This run uses the ASAP7 PDK with modified .lib files. The gates' delay, capacitance and power values were changed, so the results differ from those of the original ASAP7. The other PDK files (.lef, .gds, wire RC) are unchanged.

$ cat src/rtl/pokey_bus_arbiter.sv
// pokey_bus_arbiter: shares the POKEY register port between CPU and a FIFO-buffered aux write source.
// Define POKEY_SHADOW_EN to add a 16x8 shadow of every issued write with a combinational read port.
module pokey_bus_arbiter #(
    parameter int FIFO_DEPTH = 8,
    parameter int AUX_GAP    = 1
) (
    input  logic       clk_cpu_4x_i,
    input  logic       reset_cpu_n_i,
    input  logic       clk_cpu_i,
    input  logic       cpu_sel_i,
    input  logic       cpu_read_i,
    input  logic [3:0] cpu_addr_i,
    input  logic [7:0] cpu_wr_data_i,
    input  logic       aux_valid_i,
    output logic       aux_ready_o,
    input  logic [3:0] aux_addr_i,
    input  logic [7:0] aux_data_i,
    output logic [3:0] pk_a_o,
    output logic [7:0] pk_d_o,
    output logic       pk_r_w_n_o,
    output logic       pk_cs1_n_o,
    output logic       aux_busy_o,
`ifdef POKEY_SHADOW_EN
    input  logic [3:0] shadow_addr_i,
    output logic [7:0] shadow_data_o,
`endif
    output logic [7:0] defer_cnt_o
);
    localparam int AW = (FIFO_DEPTH > 1) ? $clog2(FIFO_DEPTH) : 1;

    typedef enum logic [1:0] {S_IDLE, S_WAIT, S_ARMED} state_t;

    state_t        state_q, state_d;
    logic [AW-1:0] wr_ptr_q, rd_ptr_q;
    logic [AW:0]   count_q, count_d;
    logic [7:0]    gap_q, gap_d, defer_q;
    logic          ready_q;
    logic [3:0]    a_q;
    logic [7:0]    d_q;
    logic [11:0]   mem_q [FIFO_DEPTH];
    logic [11:0]   head;
    logic          push, slot_free, aux_own;

    assign head      = mem_q[rd_ptr_q];
    assign push      = aux_valid_i & ready_q;
    assign slot_free = clk_cpu_i & ~cpu_sel_i;
    assign aux_own   = slot_free & (state_q == S_ARMED);
    assign count_d   = count_q + (AW+1)'(push) - (AW+1)'(aux_own);
    // Only free slots age the gap; it keeps counting while idle so a late push is not held back.
    assign gap_d     = aux_own ? 8'(AUX_GAP) : (slot_free && gap_q != 8'd0) ? gap_q - 8'd1 : gap_q;

    always_comb begin
        state_d = state_q;
        case (state_q)
            S_IDLE:  if (push) state_d = (AUX_GAP == 0) ? S_ARMED : S_WAIT;
            S_WAIT:  if (gap_q == 8'd0 || (slot_free && gap_q == 8'd1)) state_d = S_ARMED;
            S_ARMED: if (aux_own) state_d = (count_d == '0) ? S_IDLE : S_WAIT;
            default: state_d = S_IDLE;
        endcase
    end

    assign pk_a_o      = cpu_sel_i ? cpu_addr_i    : aux_own ? head[11:8] : a_q;
    assign pk_d_o      = cpu_sel_i ? cpu_wr_data_i : aux_own ? head[7:0]  : d_q;
    assign pk_r_w_n_o  = cpu_sel_i ? cpu_read_i : ~aux_own;
    assign pk_cs1_n_o  = ~(cpu_sel_i | aux_own);
    assign aux_ready_o = ready_q;
    assign aux_busy_o  = state_q != S_IDLE;
    assign defer_cnt_o = defer_q;

    always_ff @(posedge clk_cpu_4x_i or negedge reset_cpu_n_i) begin
        if (!reset_cpu_n_i) begin
            state_q  <= S_IDLE;
            wr_ptr_q <= '0;
            rd_ptr_q <= '0;
            count_q  <= '0;
            gap_q    <= '0;
            defer_q  <= '0;
            ready_q  <= 1'b1;
            a_q      <= '0;
            d_q      <= '0;
        end else begin
            state_q <= state_d;
            count_q <= count_d;
            gap_q   <= gap_d;
            ready_q <= count_d != (AW+1)'(FIFO_DEPTH);
            if (push) wr_ptr_q <= wr_ptr_q + AW'(1);
            if (aux_own) rd_ptr_q <= rd_ptr_q + AW'(1);
            if (clk_cpu_i && cpu_sel_i && state_q == S_ARMED && defer_q != 8'hff) defer_q <= defer_q + 8'd1;
            if (!pk_cs1_n_o) begin
                a_q <= pk_a_o;
                d_q <= pk_d_o;
            end
        end
    end

    // Storage is flushed by the pointer reset, so the array itself needs no reset.
    always_ff @(posedge clk_cpu_4x_i)
        if (push) mem_q[wr_ptr_q] <= {aux_addr_i, aux_data_i};

`ifdef POKEY_SHADOW_EN
    logic [7:0] sh_q [16];

    always_ff @(posedge clk_cpu_4x_i or negedge reset_cpu_n_i) begin
        if (!reset_cpu_n_i) begin
            for (int i = 0; i < 16; i++) sh_q[i] <= '0;
        end else if (clk_cpu_i && !pk_cs1_n_o && !pk_r_w_n_o) begin
            sh_q[pk_a_o] <= pk_d_o;
        end
    end

    assign shadow_data_o = sh_q[shadow_addr_i];
`endif
endmodule

$ cat config.mk
export PLATFORM = asap7
export DESIGN_NAME = pokey_bus_arbiter
export DESIGN_NICKNAME = d
export VERILOG_FILES = /design/src/rtl/pokey_bus_arbiter.sv
export SDC_FILE = /design/constraint.sdc
export NUM_CORES = 1
export LEC_CHECK = 0
export BC_NLDM_LIB_FILES = /design/modified/asap7sc7p5t_AO_RVT_FF_nldm_211120.lib /design/modified/asap7sc7p5t_INVBUF_RVT_FF_nldm_220122.lib /design/modified/asap7sc7p5t_OA_RVT_FF_nldm_211120.lib /design/modified/asap7sc7p5t_SIMPLE_RVT_FF_nldm_211120.lib /design/modified/asap7sc7p5t_SEQ_RVT_FF_nldm_220123.lib
export BUFFER_PORTS_ARGS = -buffer_cell BUFx3_ASAP7_75t_R
export CORE_MARGIN = 0.5
export CORE_UTILIZATION = 61
export CORNER = BC
export CTS_CLUSTER_DIAMETER = 15
export DETAILED_ROUTE_END_ITERATION = 16
export PLACE_DENSITY = 0.82
export SYNTH_ARGS = -nofsm -noshare
export SYNTH_HDL_FRONTEND = slang
export SYNTH_SLANG_ARGS = --single-unit
$ cat constraint.sdc
# times in ps, capacitances in fF
create_clock -name clk_cpu_4x_i -period 200 [get_ports clk_cpu_4x_i]
set_input_delay 40 -clock clk_cpu_4x_i [delete_from_list [all_inputs] [get_ports clk_cpu_4x_i]]
set_output_delay 40 -clock clk_cpu_4x_i [all_outputs]
set_load 0.5 [all_outputs]
$ cat asap7_excerpts/config.mk
# Some lines of asap7/config.mk
# The design's config.mk overrides what is set with ?=.
export DONT_USE_CELLS          = *x1p*_ASAP7* *xp*_ASAP7*
export DONT_USE_CELLS          += SDF* ICG*
export IO_PLACER_H             ?= M4
export IO_PLACER_V             ?= M5
export PLACE_DENSITY ?= 0.60
export MIN_ROUTING_LAYER       ?= M2
export MIN_CLK_ROUTING_LAYER   ?= M4
export MAX_ROUTING_LAYER       ?= M7
$ cat asap7_excerpts/tech.lef
# Some lines of asap7/lef/asap7_tech_1x_201209.lef
LAYER M1
  TYPE ROUTING ;
  DIRECTION VERTICAL ;
  PITCH 0.036 ;
  WIDTH 0.018 ;
END M1
LAYER M2
  TYPE ROUTING ;
  DIRECTION HORIZONTAL ;
  WIDTH 0.018 ;
  PITCH 0.045 0.036 ;
END M2
LAYER M3
  TYPE ROUTING ;
  DIRECTION VERTICAL ;
  PITCH 0.036 ;
  WIDTH 0.018 ;
END M3
LAYER M4
  TYPE ROUTING ;
  DIRECTION HORIZONTAL ;
  PITCH 0.048 ;
  WIDTH 0.024 ;
END M4
LAYER M5
  TYPE ROUTING ;
  DIRECTION VERTICAL ;
  PITCH 0.048 ;
  WIDTH 0.024 ;
END M5
LAYER M6
  TYPE ROUTING ;
  DIRECTION HORIZONTAL ;
  PITCH 0.064 ;
  WIDTH 0.032 ;
END M6
LAYER M7
  TYPE ROUTING ;
  DIRECTION VERTICAL ;
  PITCH 0.064 ;
  WIDTH 0.032 ;
  TYPE ROUTING ;
  DIRECTION VERTICAL ;
END M7
# Some lines of asap7/lef/asap7sc7p5t_28_R_1x_220121a.lef
SITE asap7sc7p5t
  CLASS CORE ;
  SIZE 0.054 BY 0.270 ;
END asap7sc7p5t
$ cat asap7_excerpts/setRC.tcl
# Some lines of asap7/setRC.tcl
# kohm/um and fF/um, for estimates until the routed wires are extracted.
set_layer_rc -layer M2 -resistance 4.62311E-02 -capacitance 1.84542E-01
set_layer_rc -layer M3 -resistance 3.63251E-02 -capacitance 1.53955E-01
set_layer_rc -layer M4 -resistance 2.03083E-02 -capacitance 1.89434E-01
set_layer_rc -layer M5 -resistance 1.93005E-02 -capacitance 1.71593E-01
set_layer_rc -layer M6 -resistance 1.18619E-02 -capacitance 1.76146E-01
set_layer_rc -layer M7 -resistance 1.25311E-02 -capacitance 1.47030E-01
set_wire_rc -signal -resistance 3.23151E-02 -capacitance 1.73323E-01
set_wire_rc -clock -resistance 5.13971E-02 -capacitance 1.44549E-01
$ cat asap7_excerpts/modified/cells.lib
/* Modified .lib (not the original ASAP7 values) */
/* Excerpt of the modified library that the flow read. Cells: for some kinds of gate, the type with
   the most instances after synthesis of run 1. It also covers part of the worst setup path after
   layout of run 1. Some of that path's arcs have their delay table, with only the index points near
   the path's slews and loads. Where several tables fit an arc's edges, the slowest sets its delay;
   tables that set no delay on this path are left out. The other tables are samples, cut to their
   first index points. All files have the units and conditions of the first. Everything else is left
   out. */
/* /design/modified/asap7sc7p5t_AO_RVT_FF_nldm_211120.lib (modified) */
library (asap7sc7p5t_AO_RVT_FF_nldm_211120) {
  delay_model : table_lookup;
  capacitive_load_unit (1,ff);
  leakage_power_unit : "1pW";
  time_unit : "1ps";
  voltage_unit : "1V";
  nom_voltage : 0.77;
  lu_table_template (delay_template_7x7_x1) {
    variable_1 : input_net_transition;
    variable_2 : total_output_net_capacitance;
  }
  cell (AO221x1_ASAP7_75t_R) {
    area : 0.1458;
    leakage_power () {
      value : 48.1331;
    }
    pin (Y) {
      direction : output;
      function : "(A1 * A2) + (B1 * B2) + (C)";
      timing () {
        related_pin : "C";
        timing_sense : positive_unate;
        timing_type : combinational;
        when : "(A1 * !A2 * B1 * !B2)";
        cell_fall (delay_template_7x7_x1) {
          index_1 ("5, 10");
          index_2 ("0.72, 1.44");
          values ( \
            "13.636, 15.3037", \
            "14.367, 16.0408" \
          );
        }
      }
    }
    pin (A1) {
      direction : input;
      capacitance : 0.372323;
      rise_capacitance : 0.366985;
      fall_capacitance : 0.372323;
    }
    pin (A2) {
      direction : input;
      capacitance : 0.348051;
      rise_capacitance : 0.346031;
      fall_capacitance : 0.348051;
    }
    pin (B1) {
      direction : input;
      capacitance : 0.405009;
      rise_capacitance : 0.404999;
      fall_capacitance : 0.405009;
    }
    pin (B2) {
      direction : input;
      capacitance : 0.381686;
      rise_capacitance : 0.381686;
      fall_capacitance : 0.378083;
    }
    pin (C) {
      direction : input;
      capacitance : 0.379433;
      rise_capacitance : 0.373948;
      fall_capacitance : 0.379433;
    }
  }
}
/* /design/modified/asap7sc7p5t_INVBUF_RVT_FF_nldm_220122.lib (modified) */
library (asap7sc7p5t_INVBUF_RVT_FF_nldm_211120) {
  lu_table_template (delay_template_7x7_x1) {
    variable_1 : input_net_transition;
    variable_2 : total_output_net_capacitance;
  }
  cell (BUFx2_ASAP7_75t_R) {
    area : 0.0729;
    leakage_power () {
      value : 65.2339;
    }
    pin (Y) {
      direction : output;
      function : "A";
    }
    pin (A) {
      direction : input;
      capacitance : 0.559731;
      rise_capacitance : 0.559731;
      fall_capacitance : 0.559405;
    }
  }
  cell (BUFx6f_ASAP7_75t_R) {
    area : 0.1458;
    pin (Y) {
      direction : output;
      function : "A";
      timing () {
        related_pin : "A";
        timing_sense : positive_unate;
        timing_type : combinational;
        cell_rise (delay_template_7x7_x1) {
          index_1 ("5, 10, 20, 40");
          index_2 ("2.88, 5.76, 11.52, 23.04");
          values ( \
            "9.16727, 10.5602, 12.969, 17.393", \
            "10.4593, 11.8451, 14.233, 18.6552", \
            "12.5381, 13.9401, 16.3383, 20.7873", \
            "15.3862, 16.8274, 19.2857, 23.7332" \
          );
        }
      }
    }
    pin (A) {
      direction : input;
      capacitance : 1.29317;
      rise_capacitance : 1.29317;
      fall_capacitance : 1.28973;
    }
  }
  cell (INVx1_ASAP7_75t_R) {
    area : 0.04374;
    leakage_power () {
      value : 18.2651;
    }
    pin (Y) {
      direction : output;
      function : "!A";
      timing () {
        related_pin : "A";
        timing_sense : negative_unate;
        timing_type : combinational;
        cell_rise (delay_template_7x7_x1) {
          index_1 ("5, 10, 20");
          index_2 ("0.72, 1.44");
          values ( \
            "4.32437, 5.96865", \
            "5.55498, 7.36882", \
            "7.29653, 9.70586" \
          );
        }
      }
    }
    pin (A) {
      direction : input;
      capacitance : 0.519624;
      rise_capacitance : 0.519595;
      fall_capacitance : 0.519624;
    }
  }
}
/* /design/modified/asap7sc7p5t_OA_RVT_FF_nldm_211120.lib (modified) */
library (asap7sc7p5t_OA_RVT_FF_nldm_211120) {
  lu_table_template (delay_template_7x7_x1) {
    variable_1 : input_net_transition;
    variable_2 : total_output_net_capacitance;
  }
  power_lut_template (power_template_7x7_x1) {
    variable_1 : input_transition_time;
    variable_2 : total_output_net_capacitance;
  }
  cell (OA211x2_ASAP7_75t_R) {
    area : 0.11664;
    pin (Y) {
      direction : output;
      function : "(A1 * B * C) + (A2 * B * C)";
      timing () {
        related_pin : "C";
        timing_sense : positive_unate;
        timing_type : combinational;
        when : "(A1 * A2 * B)";
        cell_fall (delay_template_7x7_x1) {
          index_1 ("5, 10, 20");
          index_2 ("1.44, 2.88");
          values ( \
            "15.4719, 17.1274", \
            "16.3422, 18.0053", \
            "18.2122, 19.8781" \
          );
        }
      }
    }
    pin (A1) {
      direction : input;
      capacitance : 0.373405;
      rise_capacitance : 0.370281;
      fall_capacitance : 0.373405;
    }
    pin (A2) {
      direction : input;
      capacitance : 0.393589;
      rise_capacitance : 0.393346;
      fall_capacitance : 0.393589;
    }
    pin (B) {
      direction : input;
      capacitance : 0.301542;
      rise_capacitance : 0.301542;
      fall_capacitance : 0.296901;
    }
    pin (C) {
      direction : input;
      capacitance : 0.30861;
      rise_capacitance : 0.30861;
      fall_capacitance : 0.303008;
    }
  }
  cell (OA21x2_ASAP7_75t_R) {
    area : 0.10206;
    leakage_power () {
      value : 84.059;
    }
    pin (Y) {
      direction : output;
      function : "(A1 * B) + (A2 * B)";
      internal_power () {
        related_pin : "B";
        when : "(!A1 * A2)";
        rise_power (power_template_7x7_x1) {
          index_1 ("5, 10, 20");
          index_2 ("1.44, 2.88");
          values ( \
            "0.128238, 0.134173", \
            "0.124753, 0.130294", \
            "0.121944, 0.125909" \
          );
        }
      }
    }
    pin (A1) {
      direction : input;
      capacitance : 0.426666;
      rise_capacitance : 0.420983;
      fall_capacitance : 0.426666;
    }
    pin (A2) {
      direction : input;
      capacitance : 0.447458;
      rise_capacitance : 0.447458;
      fall_capacitance : 0.44741;
    }
    pin (B) {
      direction : input;
      capacitance : 0.439061;
      rise_capacitance : 0.439061;
      fall_capacitance : 0.434184;
    }
  }
}
/* /design/modified/asap7sc7p5t_SIMPLE_RVT_FF_nldm_211120.lib (modified) */
library (asap7sc7p5t_SIMPLE_RVT_FF_nldm_250407) {
  lu_table_template (delay_template_7x7) {
    variable_1 : input_net_transition;
    variable_2 : total_output_net_capacitance;
  }
  power_lut_template (power_template_7x7) {
    variable_1 : input_transition_time;
    variable_2 : total_output_net_capacitance;
  }
  cell (AND3x1_ASAP7_75t_R) {
    area : 0.08748;
    cell_leakage_power : 36.7549;
    leakage_power () {
      value : 36.7549;
    }
    pin (Y) {
      direction : output;
      function : "(A * B * C)";
    }
    pin (A) {
      direction : input;
      capacitance : 0.457325;
      rise_capacitance : 0.456695;
      fall_capacitance : 0.457325;
    }
    pin (B) {
      direction : input;
      capacitance : 0.428713;
      rise_capacitance : 0.428713;
      fall_capacitance : 0.420893;
    }
    pin (C) {
      direction : input;
      capacitance : 0.451792;
      rise_capacitance : 0.451792;
      fall_capacitance : 0.443435;
    }
  }
  cell (AND3x4_ASAP7_75t_R) {
    area : 0.20412;
    pin (Y) {
      direction : output;
      function : "(A * B * C)";
      timing () {
        related_pin : "B";
        timing_sense : positive_unate;
        timing_type : combinational;
        cell_fall (delay_template_7x7) {
          index_1 ("5, 10");
          index_2 ("2.88, 5.76");
          values ( \
            "12.6879, 14.3815", \
            "13.818, 15.5135" \
          );
        }
      }
    }
    pin (A) {
      direction : input;
      capacitance : 0.759682;
      rise_capacitance : 0.758261;
      fall_capacitance : 0.759682;
    }
    pin (B) {
      direction : input;
      capacitance : 0.728497;
      rise_capacitance : 0.728497;
      fall_capacitance : 0.705901;
    }
    pin (C) {
      direction : input;
      capacitance : 0.753333;
      rise_capacitance : 0.753333;
      fall_capacitance : 0.72996;
    }
  }
  cell (FAx1_ASAP7_75t_R) {
    area : 0.20412;
    cell_leakage_power : 117.798;
    leakage_power () {
      value : 117.798;
    }
    pin (CON) {
      direction : output;
      function : "(!A * !B) + (!A * !CI) + (!B * !CI)";
      timing () {
        related_pin : "A";
        timing_sense : negative_unate;
        timing_type : combinational;
        cell_rise (delay_template_7x7) {
          index_1 ("5, 10");
          index_2 ("0.72, 1.44");
          values ( \
            "11.9392, 15.1521", \
            "13.0903, 16.3141" \
          );
        }
      }
    }
    pin (SN) {
      direction : output;
      function : "(A * B * !CI) + (A * !B * CI) + (!A * B * CI) + (!A * !B * !CI)";
    }
    pin (A) {
      direction : input;
      capacitance : 1.94112;
      rise_capacitance : 1.94112;
      fall_capacitance : 1.93933;
    }
    pin (B) {
      direction : input;
      capacitance : 2.12988;
      rise_capacitance : 2.12677;
      fall_capacitance : 2.12988;
    }
    pin (CI) {
      direction : input;
      capacitance : 1.56873;
      rise_capacitance : 1.56659;
      fall_capacitance : 1.56873;
    }
  }
  cell (NAND2x1_ASAP7_75t_R) {
    area : 0.08748;
    cell_leakage_power : 31.3998;
    leakage_power () {
      value : 31.3998;
    }
    pin (Y) {
      direction : output;
      function : "(!A) + (!B)";
      internal_power () {
        related_pin : "B";
        rise_power (power_template_7x7) {
          index_1 ("5, 10, 20");
          index_2 ("0.72, 1.44");
          values ( \
            "0.168345, 0.184055", \
            "0.15354, 0.167171", \
            "0.148307, 0.156461" \
          );
        }
      }
    }
    pin (A) {
      direction : input;
      capacitance : 0.960292;
      rise_capacitance : 0.960292;
      fall_capacitance : 0.930326;
    }
    pin (B) {
      direction : input;
      capacitance : 0.961689;
      rise_capacitance : 0.960257;
      fall_capacitance : 0.961689;
    }
  }
  cell (NAND2x2_ASAP7_75t_R) {
    area : 0.1458;
    pin (Y) {
      direction : output;
      function : "(!A) + (!B)";
      timing () {
        related_pin : "B";
        timing_sense : negative_unate;
        timing_type : combinational;
        cell_fall (delay_template_7x7) {
          index_1 ("20, 40");
          index_2 ("1.44, 2.88");
          values ( \
            "5.36471, 7.07546", \
            "6.41562, 8.70135" \
          );
        }
      }
    }
    pin (A) {
      direction : input;
      capacitance : 1.86819;
      rise_capacitance : 1.86819;
      fall_capacitance : 1.81221;
    }
    pin (B) {
      direction : input;
      capacitance : 1.97737;
      rise_capacitance : 1.97398;
      fall_capacitance : 1.97737;
    }
  }
  cell (NOR2x1_ASAP7_75t_R) {
    area : 0.08748;
    cell_leakage_power : 33.9459;
    leakage_power () {
      value : 33.9459;
    }
    pin (Y) {
      direction : output;
      function : "(!A * !B)";
      timing () {
        related_pin : "A";
        timing_sense : negative_unate;
        timing_type : combinational;
        cell_rise (delay_template_7x7) {
          index_1 ("5, 10, 20");
          index_2 ("0.72, 1.44, 2.88");
          values ( \
            "4.11866, 5.26536, 7.50816", \
            "4.85846, 6.04176, 8.29578", \
            "5.81156, 7.22238, 9.72696" \
          );
        }
      }
    }
    pin (A) {
      direction : input;
      capacitance : 0.926024;
      rise_capacitance : 0.894838;
      fall_capacitance : 0.926024;
    }
    pin (B) {
      direction : input;
      capacitance : 0.938561;
      rise_capacitance : 0.938561;
      fall_capacitance : 0.936895;
    }
  }
  cell (OR3x1_ASAP7_75t_R) {
    area : 0.08748;
    cell_leakage_power : 54.605;
    leakage_power () {
      value : 54.605;
    }
    pin (Y) {
      direction : output;
      function : "(A) + (B) + (C)";
      timing () {
        related_pin : "B";
        timing_sense : positive_unate;
        timing_type : combinational;
        cell_fall (delay_template_7x7) {
          index_1 ("5, 10");
          index_2 ("0.72, 1.44");
          values ( \
            "12.6832, 14.3757", \
            "13.3814, 15.0695" \
          );
        }
      }
    }
    pin (A) {
      direction : input;
      capacitance : 0.660232;
      rise_capacitance : 0.660232;
      fall_capacitance : 0.658992;
    }
    pin (B) {
      direction : input;
      capacitance : 0.619319;
      rise_capacitance : 0.607475;
      fall_capacitance : 0.619319;
    }
    pin (C) {
      direction : input;
      capacitance : 0.652731;
      rise_capacitance : 0.639495;
      fall_capacitance : 0.652731;
    }
  }
  cell (TIEHIx1_ASAP7_75t_R) {
    area : 0.04374;
    cell_leakage_power : 0.639986;
    leakage_power () {
      value : 0.639986;
    }
    pin (H) {
      direction : output;
      function : "1";
    }
  }
  cell (XNOR2x2_ASAP7_75t_R) {
    area : 0.16038;
    cell_leakage_power : 91.0754;
    leakage_power () {
      value : 91.0754;
    }
    pin (Y) {
      direction : output;
      function : "(A * B) + (!A * !B)";
      timing () {
        related_pin : "A";
        timing_sense : non_unate;
        timing_type : combinational;
        cell_rise (delay_template_7x7) {
          index_1 ("5, 10");
          index_2 ("1.44, 2.88, 5.76");
          values ( \
            "11.8191, 13.1115, 15.4319", \
            "12.4777, 13.7732, 16.0912" \
          );
        }
      }
    }
    pin (A) {
      direction : input;
      capacitance : 1.09306;
      rise_capacitance : 1.08659;
      fall_capacitance : 1.09306;
    }
    pin (B) {
      direction : input;
      capacitance : 1.02448;
      rise_capacitance : 1.02448;
      fall_capacitance : 0.927399;
    }
  }
}
/* /design/modified/asap7sc7p5t_SEQ_RVT_FF_nldm_220123.lib (modified) */
library (asap7sc7p5t_SEQ_RVT_FF_nldm_220123) {
  lu_table_template (delay_template_7x7) {
    variable_1 : input_net_transition;
    variable_2 : total_output_net_capacitance;
  }
  power_lut_template (passive_power_template_7x1) {
    variable_1 : input_transition_time;
  }
  cell (DFFASRHQNx1_ASAP7_75t_R) {
    area : 0.37908;
    pin (QN) {
      direction : output;
      function : "IQN";
      timing () {
        related_pin : "CLK";
        timing_sense : non_unate;
        timing_type : rising_edge;
        cell_rise (delay_template_7x7) {
          index_1 ("5, 10, 20");
          index_2 ("0.72, 1.44");
          values ( \
            "32.1412, 35.2139", \
            "33.4593, 36.5409", \
            "35.8151, 38.897" \
          );
        }
      }
    }
    pin (CLK) {
      direction : input;
      capacitance : 0.352206;
      rise_capacitance : 0.352206;
      fall_capacitance : 0.352071;
    }
    pin (D) {
      direction : input;
      capacitance : 0.4364;
      rise_capacitance : 0.4364;
      fall_capacitance : 0.434358;
    }
    pin (RESETN) {
      direction : input;
      capacitance : 0.562036;
      rise_capacitance : 0.562036;
      fall_capacitance : 0.560212;
    }
    pin (SETN) {
      direction : input;
      capacitance : 0.815122;
      rise_capacitance : 0.813477;
      fall_capacitance : 0.815122;
    }
    ff (IQN,IQNN) {
      clear : "!SETN";
      clocked_on : "CLK";
      next_state : "!D";
      preset : "!RESETN";
    }
  }
  cell (DFFHQNx1_ASAP7_75t_R) {
    area : 0.2916;
    leakage_power () {
      value : 138.642;
    }
    pin (QN) {
      direction : output;
      function : "IQN";
    }
    pin (CLK) {
      direction : input;
      capacitance : 0.365407;
      rise_capacitance : 0.362214;
      fall_capacitance : 0.365407;
      internal_power () {
        when : "(!D * !QN)";
        fall_power (passive_power_template_7x1) {
          index_1 ("5, 10");
          values ( \
            "0.47446, 0.47063" \
          );
        }
      }
    }
    pin (D) {
      direction : input;
      capacitance : 0.434945;
      rise_capacitance : 0.434945;
      fall_capacitance : 0.433479;
    }
    ff (IQN,IQNN) {
      clocked_on : "CLK";
      next_state : "!D";
    }
  }
}
# results with the modified .lib
# Yosys cells after proc, flatten, opt, wreduce, memory -nomap -nowiden
# Memory sizes are Yosys's and may differ from the RTL's.
# Index checks and enable logic that the tools add are counted.
[op_classes]
add_sub_neg = 6
eq_ne = 8
muxes = 14
bitwise = 7
reduce_logical = 13
[ops]
columns = ["operator", "count"]
rows = [
  ["8-bit two-way mux", 4],
  ["8-bit by 1-bit adder with 8-bit output, second input constant", 1],
  ["8-bit by 1-bit equality test with 1-bit output, second input constant", 1],
  ["8-bit zero test", 1],
  ["4-bit two-way mux", 2],
  ["8-bit != test, second input constant", 1],
  ["8-bit nonzero test", 1],
  ["8-bit by 1-bit subtractor with 8-bit output, second input constant", 1],
  ["3-bit by 1-bit adder with 3-bit output, second input constant", 2],
  ["2-bit two-way mux", 3],
  ["2-bit != test, second input constant", 3],
  ["2-bit one-hot mux with 3 select lines", 1],
  ["1-bit logical AND", 5],
  ["4-bit by 1-bit adder with 4-bit output", 1],
  ["4-bit zero test", 1],
  ["1-bit two-way mux", 4],
  ["4-bit != test, second input constant", 1],
  ["2-bit nonzero test", 2],
  ["4-bit by 1-bit subtractor with 4-bit output", 1],
  ["1-bit bitwise AND", 3],
  ["1-bit NOT", 3],
  ["3-bit AND reduction", 1],
  ["2-bit by 1-bit equality test with 1-bit output, second input constant", 1],
  ["2-bit equality test, second input constant", 1],
  ["other kinds (3)", 3],
]
[word_totals]
ff_bits = 41
ramBits = 96
input_bits = 30
output_inout_bits = 24
wordCells = 58
mem_count = 1
[memory_table]
columns = ["memory", "words", "word_bits", "read_ports", "rd_clocked_by_memory_dff", "write_ports", "line", "source"]
rows = [
  ["mem_q", 8, 12, 1, 0, 1, "40", "logic [11:0] mem_q [FIFO_DEPTH];"],
]

# Depth between registers and ports, before layout
# Gate-level depths: netlist of run 1.
[depth]
ltp_word = 8
depth_mapped = 10
depth_no_buf = 9

# Worst setup path before layout of run 1
# Ideal clock, no wire load.
[synth_timing]
path_kind = "register to register"
from = "register state_q[1]"
to = "register state_q[0]"
setup_time_ps = 3.9
arrival_ps = 174.9
required_ps = 196.1
path_slack_ps = 21.2
stages_incl_launch_ff = 9
path_buffers = 2
period_less_slack_ps = 178.8
path_cell_list = "DFFASRHQNx1 > INVx2 > AND4x1 > BUFx3 > BUFx2 > AND2x2 > FAx1 > OR4x1 > OA21x2"
[synth_via]
elab_chain_len = 7
elab_cells_between_ends = 13
cone_classes = "1 x add/sub; 5 x eq/ne; 3 x mux; 1 x bitwise; 3 x reduce/logical"
[synth_rtl]
columns = ["element", "line", "source"]
rows = [
  ["start: declaration", "33", "state_t state_q, state_d;"],
  ["start signal: assignment", "82", "state_q <= state_d;"],
  ["2-bit equality test", "47", "assign aux_own = slot_free & (state_q == S_ARMED);"],
  ["1-bit bitwise AND", "47", ""],
  ["4-bit by 1-bit subtractor with 4-bit output", "48", "assign count_d = count_q + (AW+1)'(push) - (AW+1)'(aux_own);"],
  ["via count_d[1]", "35", "logic [AW:0] count_q, count_d;"],
  ["4-bit zero test", "57", "S_ARMED: if (aux_own) state_d = (count_d == '0) ? S_IDLE : S_WAIT;"],
  ["1-bit two-way mux", "57", ""],
  ["2-bit two-way mux", "57", ""],
  ["2-bit one-hot mux with 3 select lines", "54", "case (state_q)"],
]
# The timed path passes the listed nets, and every way through them passes these cells. The select of a mux whose other input is x is not followed.
# A chain may end at the register's enable or synchronous reset.

# Final worst setup path of run 1
[layout_timing]
from = "register rd_ptr_q[0]"
to = "output port pk_a_o[1]"
[layout_via]
elab_chain_len = 3
[layout_rtl]
columns = ["element", "line", "source"]
rows = [
  ["start: declaration", "34", "logic [AW-1:0] wr_ptr_q, rd_ptr_q;"],
  ["start signal: assignment", "87", "if (aux_own) rd_ptr_q <= rd_ptr_q + AW'(1);"],
  ["memory 8 x 12 bit", "-", ""],
  ["4-bit two-way mux (2 in series)", "62", "assign pk_a_o = cpu_sel_i ? cpu_addr_i : aux_own ? head[11:8] : a_q;"],
  ["end: declaration", "18", "output logic [3:0] pk_a_o,"],
]
# No other way between the ends.

# The excerpt's cells in the synthesized netlist of run 1
[synth_cell_usage]
columns = ["lib_cell", "count", "area_um2"]
rows = [
  ["NAND2x1", 141, 12.335],
  ["DFFHQNx1", 96, 27.994],
  ["OA21x2", 87, 8.879],
  ["INVx1", 81, 3.543],
  ["OA211x2", 49, 5.715],
  ["DFFASRHQNx1", 41, 15.542],
  ["OR3x1", 33, 2.887],
  ["BUFx2", 31, 2.260],
  ["AO221x1", 24, 3.499],
  ["NOR2x1", 20, 1.750],
  ["AND3x1", 18, 1.575],
  ["XNOR2x2", 17, 2.726],
  ["BUFx6f", 4, 0.583],
  ["FAx1", 1, 0.204],
  ["NAND2x2", 1, 0.146],
  ["TIEHIx1", 1, 0.044],
  ["other types (20)", 93, 9.127],
  ["all cells", 738, 98.809],
]

# Worst setup path after layout of run 1, arc by arc
# Loads are pin plus wire capacitance. Wire resistance can move a delay away from a plain table lookup.
[layout_path_start]
path_kind = "register to output"
launch_clk_at_ps = 47.1
[layout_path_arcs]
columns = ["lib_cell", "arc", "edge_in_out", "input_wire_delay_ps", "input_slew_ps", "fanout", "load_fF", "arc_delay_ps"]
rows = [
  ["DFFASRHQNx1", "CLK to QN", "rise to rise", 0.0, 7.6, 1, 1.36, 35.5],
  ["BUFx6f", "A to Y", "rise to rise", 0.1, 15.4, 4, 9.64, 14.1],
  ["BUFx24", "A to Y", "rise to rise", 1.1, 12.0, 13, 16.57, 15.6],
  ["NAND2x2", "B to Y", "rise to fall", 6.7, 23.2, 1, 0.49, 4.3],
  ["OA211x2", "C to Y", "fall to fall", 0.0, 5.4, 1, 0.70, 14.7],
  ["OR3x1", "B to Y", "fall to fall", 0.1, 5.3, 1, 0.82, 12.9],
  ["AND3x4", "B to Y", "fall to fall", 0.1, 6.6, 2, 2.11, 12.5],
  ["AO221x1", "C to Y", "fall to fall", 0.4, 5.5, 1, 0.80, 13.9],
  ["BUFx3", "A to Y", "fall to fall", 0.1, 6.0, 1, 0.61, 9.5],
]
[layout_capture]
arrival_ps = 188.7
required_ps = 160.0
path_slack_ps = -28.7

# results with the modified .lib
==> results.md, run 1 <==
* Status: finished with violations
* Failing checks: negative setup slack
* Final worst clock skew at 4.324 ps
* Mapped cell area at 98.81 um2
* Post-DP HPWL at roughly 1100 um
* Largest net degree at the start of global routing at 42
* DR vias/cell at 7.168
* LEAKAGE at 47.50 nW
* Reg power frac at 0.356
* Gate power share at 0.432
* Global-route wire length before repair at just under 3000 um
* Async set-reset flop share out of synthesis at 0.2993
* Initial Util at 0.6296
* WL final at 1855 um
* Yosys cell types at 36
* Worst-path cell chain: BUFx6f > BUFx24 > NAND2x2 > OA211x2 > OR3x1 > AND3x4 > AO221x1 > BUFx3
* Post-synth top flop: DFFHQNx1
* CP endpoint kind: primary output
* Seq/Total Area, Yosys at 0.4406
* RD Place Congestion at around 0.58
* Vias in the first global route at 6145
* CP Max Fanout at 13
* Io pins at between 50 and 60
* DR DRC count at 0
* Synth area leaders: DFFHQNx1 28%, DFFASRHQNx1 16%, NAND2x1 12%
* Clock root buffer: BUFx4
* 1st-iter DRT viols at ~190
* CP max-delay cell: DFFASRHQNx1
* Final WS setup at -28.70 ps
* Maximum clock path buffer count at 2
* Fmax at 4.373 GHz
* Setup violators final at 12
* N_diodes at 0
* CTS tree: done
* Final Util at 0.7138
* Mapped Cells at ~740
* Pwr/cell area at ~37000 nW/um2
* CP max stage delay at between 30 and 40 ps
* Final Max Tran Viols at 0
* Clock slew seen by the registers of the worst setup and hold paths at about 7.6 ps
* Max-slew headroom at 0.6745
* Biggest area consumer among synthesized cells: DFFHQNx1
* Final worst path period need at 228.7 ps
* Yosys top cell area share at 0.2833
* GRT Util Overall at 0.1222
* Share of cells above drive strength 1 at 0.3604
* Number of port buffers at 53
* Final period utilization at 1.144
* Worst Max-Slew Pin Slew at 104.1 ps
* Worst min path class: in2reg
* Post-synth top cells: 141 x NAND2x1, 96 x DFFHQNx1, 87 x OA21x2, 81 x INVx1, 49 x OA211x2
* Gr ovfl total at 0
* DR WL/cell at 1.995 um
* Worst path arrival time at 189 ps
* Synth Register Bits at roughly 140
* Max VDD drop at 0.009392 V
* Die W at approximately 14 um
* Die ar. at 188.4 um2
* Hold Slack at 2.698 ps
* Antenna Nets Post-Route at 0
* Synth warn at 1
* Max-cap violations at 0
* Worst skew pair latency at approximately 49 ps
* Sw Share at 0.3584
* Internal power at 0.002695 W
* DIE HEIGHT at 13.73 um
* Number of CTS-inserted buffers at 17
* Psw at roughly 0.0015 W
* Crit path required time at between 150 and 200 ps
* Syn Area/Cell at 0.1339 um2
* Clock sinks at 137
* TritonRoute pass-1 iters at 5
* Startpoint Class: flop
* Synthesis-to-finish area growth at 13.37%
* Clk pwr share at 0.212
* RSZ-0062 raised after global routing: yes
* Fin. Hold Viols at 0
* H-tree levels at 4
* Via count at 6666
* Net count, final at ~860
* Overall power at 0.004200 W
* WS Path Type: reg2out
* Core ar. at 156.9 um2
* Most frequent cell after synthesis: NAND2x1
* Row count at 46
## cells in the final DEF, fill, tap and decap left out, drive strengths merged, types with 2 or more instances in the layout
master     synthesis  final
OR4                4      4
INV               84     95
BUF               67    116
DFFHQN            96     96
OR2                6      6
AO221             24     24
NOR2              20     20
OAI21              3      3
XNOR2             17     17
AO21              20     20
OA211             49     49
NAND2            142    142
AOI21              2      2
AND3              18     18
AND2               9      9
DFFASRHQN         41     41
AND4               5      5
OR3               33     33
AOI211             2      2
TIEHI              1     41
OA21              87     87
## through the flow
step	TNS, ps	cell area [um2]	worst slack [ps]	std cells
floorplan	0	100.6	21.19	778
CTS	-274.9	109.9	-25.00	912
global placement	0	103.4	20.79	866
detailed placement	0	103.4	20.98	866
global route	-399.4	112.0	-34.93	930
finish	-318.0	112.0	-28.70	930
## worst max-delay path: cells and delay by family, from the launching register on
kind / cells / cell delay (ps)
buffers and inverters: 3 / 39
flip-flops: 1 / 35
AND/OR/NAND/NOR: 3 / 30
AO/OA/AOI/OAI: 2 / 29
## power by group through the flow
stage / Clock, W / Sequential (W) / Combinational, W
after global placement: 0 / 0.00150 / 0.00159
after floorplan: 0 / 0.00148 / 0.00151
after detailed placement: 0 / 0.00151 / 0.00162
after CTS: 0.000898 / 0.00149 / 0.00174
after global routing: 0.000930 / 0.00152 / 0.00190
final: 0.000891 / 0.00150 / 0.00181
## flip-flops by register name, summed over array words and instances, names as in the netlist
| register | flops |
|---|---|
| mem_q | 96 |
| d_q | 8 |
| defer_cnt_o | 8 |
| gap_q | 8 |
| a_q | 4 |
| count_q | 4 |
| rd_ptr_q | 3 |
| wr_ptr_q | 3 |
| state_q | 2 |
| aux_ready_o | 1 |
## kinds of logic (layout without fill, tap and decap cells)
logic type | Yosys count | count (layout) | share of synthesized area
buffers and inverters | 151 | 211 | 0.09739
DFF | 137 | 137 | 0.4406
other | 1 | 41 | 0.0004427
AOI/OAI and AO/OA | 189 | 189 | 0.2128
xor gates and xnor gates | 18 | 18 | 0.02922
adders and majority gates | 1 | 1 | 0.002066
and+or+nand+nor | 241 | 241 | 0.2175
## timing repair
action	CTS	global route
gates cloned	3	3
hold buffers	8	15
endpoints found under the setup margin	13	13
hold endpoints to repair	33	37
setup buffers	3	1
resized for setup	4	7
pin swaps	3	1
## worst paths after layout
check	startpoint	end	slack, ps	depth (start not counted)
worst max register to register	state_q[1]$_DFFE_PN0P_	state_q[0]$_DFFE_PN0P_	26	7
worst min-delay path	aux_data_i[3]	mem_q[1][3]$_DFFE_PP_	3	2
worst min register to register	defer_cnt_o[7]$_DFFE_PN0P_	defer_cnt_o[7]$_DFFE_PN0P_	33	1
max in group asynchronous	reset_cpu_n_i	aux_ready_o$_DFF_PN1_	163	2
worst max-delay path	rd_ptr_q[0]$_DFFE_PN0P_	pk_a_o[1]	-29	8
min in group asynchronous	reset_cpu_n_i	gap_q[6]$_DFFE_PN0P_	6	2
## layer usage
metal | vias up | track usage | wire length (um)
M3 | 413 | 0.2512 | 950
M2 | 3640 | 0.2762 | 675
M1 | 2572 | - | -
M5 | 0 | 0.02845 | 31
M4 | 41 | 0.03875 | 198
M7 | - | 0 | 0
M6 | 0 | 0 | 0
## final cells by class
type                    instances  area [um2]
multi-input cells             449       45.80
inverters                      84       3.718
tie cells                      41       1.793
fillers                       735       44.92
clock buffers                  21       3.864
well taps                      92       2.683
clock inverters                11      0.8456
flip-flops and latches        137       43.54
repair buffers                 95       9.783
Power figures use the tool's default switching activity.
==> run 2: changes to the inputs <==
--- a/config.mk
+++ b/config.mk
@@ -8,11 +8,12 @@
 export BC_NLDM_LIB_FILES = /design/modified/asap7sc7p5t_AO_RVT_FF_nldm_211120.lib /design/modified/asap7sc7p5t_INVBUF_RVT_FF_nldm_220122.lib /design/modified/asap7sc7p5t_OA_RVT_FF_nldm_211120.lib /design/modified/asap7sc7p5t_SIMPLE_RVT_FF_nldm_211120.lib /design/modified/asap7sc7p5t_SEQ_RVT_FF_nldm_220123.lib
 export BUFFER_PORTS_ARGS = -buffer_cell BUFx3_ASAP7_75t_R
 export CORE_MARGIN = 0.5
-export CORE_UTILIZATION = 61
+export CORE_UTILIZATION = 62
 export CORNER = BC
+export CTS_BUF_LIST = BUFx4_ASAP7_75t_R
 export CTS_CLUSTER_DIAMETER = 15
 export DETAILED_ROUTE_END_ITERATION = 16
-export PLACE_DENSITY = 0.82
+export PLACE_DENSITY = 0.83
 export SYNTH_ARGS = -nofsm -noshare
 export SYNTH_HDL_FRONTEND = slang
 export SYNTH_SLANG_ARGS = --single-unit
# results with the modified .lib
==> run 2 against run 1 <==
The flow still finishes with violations (negative setup slack). Sequential share of layout area increased by 1.1 points. Power decreased by 7.7%. Cell count decreased by 2.0%. Global-route usage increased by 0.62 points. Flip-flop and latch count unchanged. Setup slack got worse by 1.5 ps. Combinational power about the same. Clock power decreased by 38%. Highest routed layer unchanged.
==> results.md, run 2 (synthesized netlist as in run 1, its figures left out) <==
* Multi-input gate area at 45.62 um2 (-0.38%)
* Failing checks: negative setup slack
* Fillers at 775 (+5.4%)
* N_diodes at 0 (unchanged)
* Maximum clock path buffer count at 2 (unchanged)
* Core ar. at 156.3 um2 (-0.43%)
* Antenna Nets Post-Route at 0 (unchanged)
* TritonRoute pass-1 iters at 4 (-1)
* Overall power at 0.003878 W (-7.7%)
* DR DRC count at 0 (unchanged)
* Final period utilization at 1.151 (+0.007280)
* Commonest non-fill, non-tap cell in the layout: NAND2x1
* CP endpoint kind: primary output
* Max-slew headroom at 0.6880 (+0.01343)
* Share of cells above drive strength 1 at 0.3443 (-0.01606)
* Startpoint Class: flop
* Register Area at 43.54 um2 (unchanged)
* Max-cap violations at 0 (unchanged)
* Reg power frac at 0.384 (+0.028)
* Worst Max-Slew Pin Slew at 99.85 ps (-4.297 ps)
* Net count, final at 837 (-2.2%)
* Number of CTS-inserted buffers at 17 (unchanged)
* Gate power share at 0.474 (+0.042)
* Clock slew seen by the registers of the worst setup and hold paths at 12 ps (+4 ps)
* Synthesis-to-finish area growth at 10.12%
* Pwr/cell area at 35640 nW/um2 (-4.9%)
* GRT Util Overall at 0.1284 (+0.006209)
* 1st-iter DRT viols at 198 (+2.1%)
* RSZ-0062 raised after global routing: yes
* Final WS setup at -30.16 ps (-1.456 ps)
* Clock sinks at 137 (unchanged)
* WS Path Type: reg2out
* DIE HEIGHT at 13.62 um (-0.75%)
* Via count at 6693 (+0.41%)
* Clk pwr share at 0.141 (-0.071)
* Psw at 0.001471 W (-2.3%)
* Post-DP HPWL at 1158 um (+1.3%)
* DR vias/cell at 7.347 (+2.5%)
* Most frequent cells in the layout: 141 x NAND2x1, 96 x DFFHQNx1, 87 x OA21x2, 82 x INVx1, 61 x BUFx3
* Status: finished with violations
* Io pins at 54 (unchanged)
* Pre-CTS WS at 17.67 ps (-3.312 ps)
* Internal power at 0.002408 W (-11%)
* WL final at 1861 um (+0.32%)
* Final worst clock skew at 3.761 ps (-0.5624 ps)
* Die W at 13.62 um (-0.75%)
* Final worst path period need at 230.2 ps (+1.456 ps)
* Die ar. at 185.6 um2 (-1.5%)
* DR WL/cell at 2.043 um (+2.4%)
* Largest net degree at the start of global routing at 42 (unchanged)
* Number of port buffers at 53 (unchanged)
* Worst path arrival time at 190 ps (about the same)
* Worst min path class: in2async
* Flip-flop count of the largest register after layout at 96 (unchanged)
* Fmax at 4.345 GHz (-0.63%)
* CP Max Fanout at 25 (+12)
* Crit path required time at 160 ps (about the same)
* Worst skew pair latency at 44 ps (-5 ps)
* H-tree levels at 4 (unchanged)
* Internal reg-to-reg setup slack at 23 ps (-3 ps)
* Fin. Hold Viols at 0 (unchanged)
* RD Place Congestion at 0.6001 (+2.6%)
* Vias in the first global route at 6035 (-1.8%)
* Final Max Tran Viols at 0 (unchanged)
* Setup violators final at 12 (unchanged)
* Sw Share at 0.3792 (+0.02077)
* Reg with most FFs: mem_q
* Gr ovfl total at 0 (unchanged)
* Global-route wire length before repair at 2967 um (about the same)
* CTS tree: done
* Row count at 46 (unchanged)
* Clock root buffer: BUFx4
* Max VDD drop at 0.009106 V (-3.0%)
* Initial Util at 0.6323 (+0.002703)
* LEAKAGE at 45.27 nW (-4.7%)
run 2: cell count changes in the layout (fill, tap and decap cells not counted), moves of 2 or more:
cell | before | now
BUFx2 | 23 | 0
BUFx10 | 18 | 1
BUFx5 | 3 | 0
INVx4 | 5 | 1
INVx3 | 3 | 10
BUFx6f | 5 | 7
BUFx4 | 1 | 19
run 2: layer usage:
layer / wire length, um / track usage / vias to the layer above
M1: - / - / 2534
M2: 671 / 0.3005 / 3667
M3: 943 / 0.2643 / 450
M4: 214 / 0.03264 / 42
M5: 32 / 0.02898 / 0
M6: 0 / 0 / 0
M7: 0 / 0 / -
run 2: worst max-delay path: stages (launching register included):
cell,delay [ps]
DFFASRHQNx1,39
BUFx3,16
BUFx4f,12
BUFx16f,13
OA211x2,13
OR3x1,13
AND3x1,11
AO221x1,15
BUFx3,9
run 2: cell type report:
cell class	instances	area share
sequential	137	0.4001
tap	92	0.02465
multi-input combinational	449	0.4193
clock buffer	19	0.01782
tie	41	0.01648
clock inverter	13	0.008442
timing repair buffer	76	0.07906
inverter	84	0.03417
run 2: stage by stage:
step	std cells	hold slack, ps	setup TNS (ps)	area (um2)	util
finish	911	1.882	-341.7	108.8	0.6963
global route	911	0.4778	-407.5	108.8	0.6963
CTS	908	2.348	-284.8	108.4	0.6940
detailed placement	865	31.75	0	103.3	0.6613
global placement	865	31.39	0	103.3	0.6613
floorplan	778	17.56	0	100.6	-
run 2: worst paths after layout:
path                                              end                        from  cells after the start
min                              gap_q[5]$_DFFE_PN0P_               reset_cpu_n_i                      1
max reg2reg                    state_q[0]$_DFFE_PN0P_      state_q[1]$_DFFE_PN0P_                      7
min reg2reg                defer_cnt_o[7]$_DFFE_PN0P_  defer_cnt_o[7]$_DFFE_PN0P_                      1
max in group asynchronous       aux_ready_o$_DFF_PN1_               reset_cpu_n_i                      1
min in group clk_cpu_4x_i       mem_q[5][8]$_DFFE_PP_               aux_addr_i[0]                      2
max                                         pk_d_o[4]     rd_ptr_q[0]$_DFFE_PN0P_                      8
run 2: timing repair:
| action | CTS | global route |
|---|---|---|
| setup endpoints to repair | 12 | 13 |
| pin swaps | 2 | 5 |
| cloned | 6 | 1 |
| setup buffers | 5 | 2 |
| resized for setup | 6 | 4 |
| hold buffers | 0 | 0 |
run 2: power by group through the flow:
| stage | logic (W) | registers (W) | clock network [W] |
|---|---|---|---|
| final | 0.00184 | 0.00149 | 0.000548 |
| after global routing | 0.00193 | 0.00152 | 0.000585 |
| after CTS | 0.00181 | 0.00149 | 0.000552 |
| after detailed placement | 0.00162 | 0.00151 | 0 |
| after global placement | 0.00159 | 0.00150 | 0 |
| after floorplan | 0.00151 | 0.00148 | 0 |
==> run 3: changes to the inputs <==
==> constraint.sdc (replaced) <==
# times in ps, capacitances in fF
create_clock -name clk_cpu_4x_i -period 200 [get_ports clk_cpu_4x_i]
set_input_delay 40 -clock clk_cpu_4x_i [delete_from_list [all_inputs] [get_ports clk_cpu_4x_i]]
set_output_delay 40 -clock clk_cpu_4x_i [all_outputs]
set_load 2 [all_outputs]
# results with the modified .lib
==> run 3 against run 2 <==
Wire length fell by 2.7%. Critical path type unchanged. Sequential share of layout area is 0.61 points higher. First-iteration DRC count increased by 30%. Clock skew decreased by 1.6 ps. Utilization decreased by 1.0 points. Count of clock-buffer cells in the layout is 2 higher. Combinational power decreased by 5%. Register-to-register slack improved by 2 ps. Global-route usage decreased by 0.32 points. The flow still finishes with violations (negative setup slack). Flip-flop and latch count is the same. Setup slack worse by 1.1 ps. Hold slack better by 1.4 ps. Largest cell class unchanged.
==> results.md, run 3 (synthesized netlist as in run 1, its figures left out) <==
* Antenna Nets Post-Route at 0 (unchanged)
* Hold Slack at 3.300 ps (+1.418 ps)
* Row count at 46 (unchanged)
* Global-route wire length before repair at 2881 um (-2.9%)
* Max VDD drop at 0.01014 V (+11%)
* Max-slew headroom at 0.6791 (-0.008841)
* Final worst clock skew at 2.166 ps (-1.595 ps)
* Die W at 13.62 um (unchanged)
* Worst R2R Path Depth at 7 (unchanged)
* Clock slew seen by the registers of the worst setup and hold paths at 12 ps (about the same)
* LEAKAGE at 44.16 nW (-2.5%)
* Fin. Hold Viols at 0 (unchanged)
* GRT Util Overall at 0.1252 (-0.003222)
* Pwr/cell area at 35200 nW/um2 (-1.3%)
* Setup crit start: rd_ptr_q[0]$_DFFE_PN0P_
* Commonest non-fill, non-tap cell in the layout: NAND2x1
* WL M4 at 212 um (-0.93%)
* Placed instance area at 103.4 um2 (about the same)
* 1st-iter DRT viols at 257 (+30%)
* DR vias/cell at 7.377 (+0.40%)
* Synthesis-to-finish area growth at 8.470%
* Fmax at 4.325 GHz (-0.47%)
* Critical Path Sink: pk_a_o[3]
* Core ar. at 156.3 um2 (unchanged)
* Number of port buffers at 53 (unchanged)
* Startpoint Class: flop
* Post-DP HPWL at 1168 um (+0.91%)
* WS Path Type: reg2out
* M3 routed WL at 912 um (-3.3%)
* Worst r2r src: state_q[1]$_DFFE_PN0P_
* Maximum clock path buffer count at 2 (unchanged)
* CP endpoint kind: primary output
* Status: finished with violations
* TNS Setup at -320.5 ps (+21.15 ps)
* Final instance area at 107.2 um2 (-1.5%)
* Clock root buffer: BUFx4
* N_diodes at 0 (unchanged)
* Internal reg-to-reg setup slack at 25 ps (+2 ps)
* M2 WL at 652 um (-2.8%)
* WL final at 1811 um (-2.7%)
* Flip-flop count of the largest register after layout at 96 (unchanged)
* Io pins at 54 (unchanged)
* Number of CTS-inserted buffers at 17 (unchanged)
* DR DRC count at 0 (unchanged)
* H-tree levels at 4 (unchanged)
* Share of cells above drive strength 1 at 0.3317 (-0.01263)
* Final period utilization at 1.156 (+0.005409)
* RD Place Congestion at 0.5974 (-0.45%)
* Failing checks: negative setup slack
* Worst skew pair latency at 43 ps (about the same)
* Worst path arrival time at 191 ps (about the same)
* Gr ovfl total at 0 (unchanged)
* Vias in the first global route at 5946 (-1.5%)
* CP Max Fanout at 49 (+96%)
* Via count at 6661 (-0.48%)
* Final WS setup at -31.24 ps (-1.082 ps)
* Reg with most FFs: mem_q
* Crit path required time at 160 ps (about the same)
* Max-cap violations at 0 (unchanged)
* Setup violators final at 12 (unchanged)
* TritonRoute pass-1 iters at 5 (+1)
* RR Endpoint: state_q[0]$_DFFE_PN0P_
* Most frequent cells in the layout: 140 x NAND2x1, 96 x DFFHQNx1, 89 x INVx1, 87 x OA21x2, 61 x BUFx3
* RSZ-0062 raised after global routing: yes
* Clock sinks at 137 (unchanged)
* CTS tree: done
* DR WL/cell at 2.006 um (-1.8%)
* Die ar. at 185.6 um2 (unchanged)
* Worst min path class: in2async
* Worst Max-Slew Pin Slew at 102.7 ps (+2.829 ps)
* Initial Util at 0.6323 (unchanged)
* Final worst path period need at 231.2 ps (+1.082 ps)
* Fillers at 746 (-3.7%)
* Net count, final at 829 (-0.96%)
* DIE HEIGHT at 13.62 um (unchanged)
* Largest net degree at the start of global routing at 50 (+19%)
* Final Max Tran Viols at 0 (unchanged)
[run 3: changes by cell type in the layout (fill, tap and decap cells not counted), sizes merged]
cell,before,now
BUF,95,89
INV,97,95
[run 3: what timing repair did]
item	in CTS	in global routing
pin swaps	1	1
gates cloned	3	0
hold buffers	0	0
endpoints found under the hold margin	0	0
resized for setup	5	2
setup buffers	2	0
setup endpoints to repair	13	13
[run 3: layout make-up]
type,count,area (um2),share of cell area
Inverter,84,3.718,0.03469
Clock buffer,21,2.143,0.02000
Tie cell,41,1.793,0.01673
Clock inverter,11,0.5540,0.005169
Sequential cell,137,43.54,0.4062
Timing Repair Buffer,68,7.057,0.06584
Multi-Input combinational cell,449,45.69,0.4263
Tap cell,92,2.683,0.02503
[run 3: how the worst min path moves through the flow]
stage,endpoint,slack (ps)
2_1_floorplan,aux_ready_o$_DFF_PN1_,18
3_3_place_gp,defer_cnt_o[7]$_DFFE_PN0P_,31
3_5_place_dp,mem_q[1][1]$_DFFE_PP_,32
4_1_cts,gap_q[6]$_DFFE_PN0P_,4
5_1_grt,gap_q[6]$_DFFE_PN0P_,0.9
6_report,gap_q[6]$_DFFE_PN0P_,3
[run 3: routing by layer]
metal  track usage  vias up  part of all wire
M1               -     2518                 -
M2          0.2920     3630              0.36
M7               0        -                 0
M6               0        0                 0
M4         0.03023       43              0.12
M3          0.2570      468              0.50
M5         0.03172        2             0.018
[run 3: per-stage QoR]
stage                       util  power (W)  cells  setup slack (ps)
after CTS                 0.6857   0.003768    903            -25.01
after floorplan                -   0.003010    778             21.19
after global placement    0.6615   0.003111    866             20.25
after detailed placement  0.6615   0.003154    866             18.69
final                     0.6859   0.003772    903            -31.24
after global routing      0.6859   0.003926    903            -35.31
[run 3: critical path, cell delays in order (launching register included)]
cell and delay [ps]:
DFFASRHQNx1 43, BUFx24 22, NAND2x1 6, OA211x2 15, OR3x1 13, AND3x1 10, AO221x1 14, BUFx3 11
[run 3: power breakdown]
part,internal [W],leakage [nW],switching (W)
clock,0.000257,1.34,0.000276
combinational,0.000910,25.7,0.000838
sequential,0.00117,17.1,0.000321
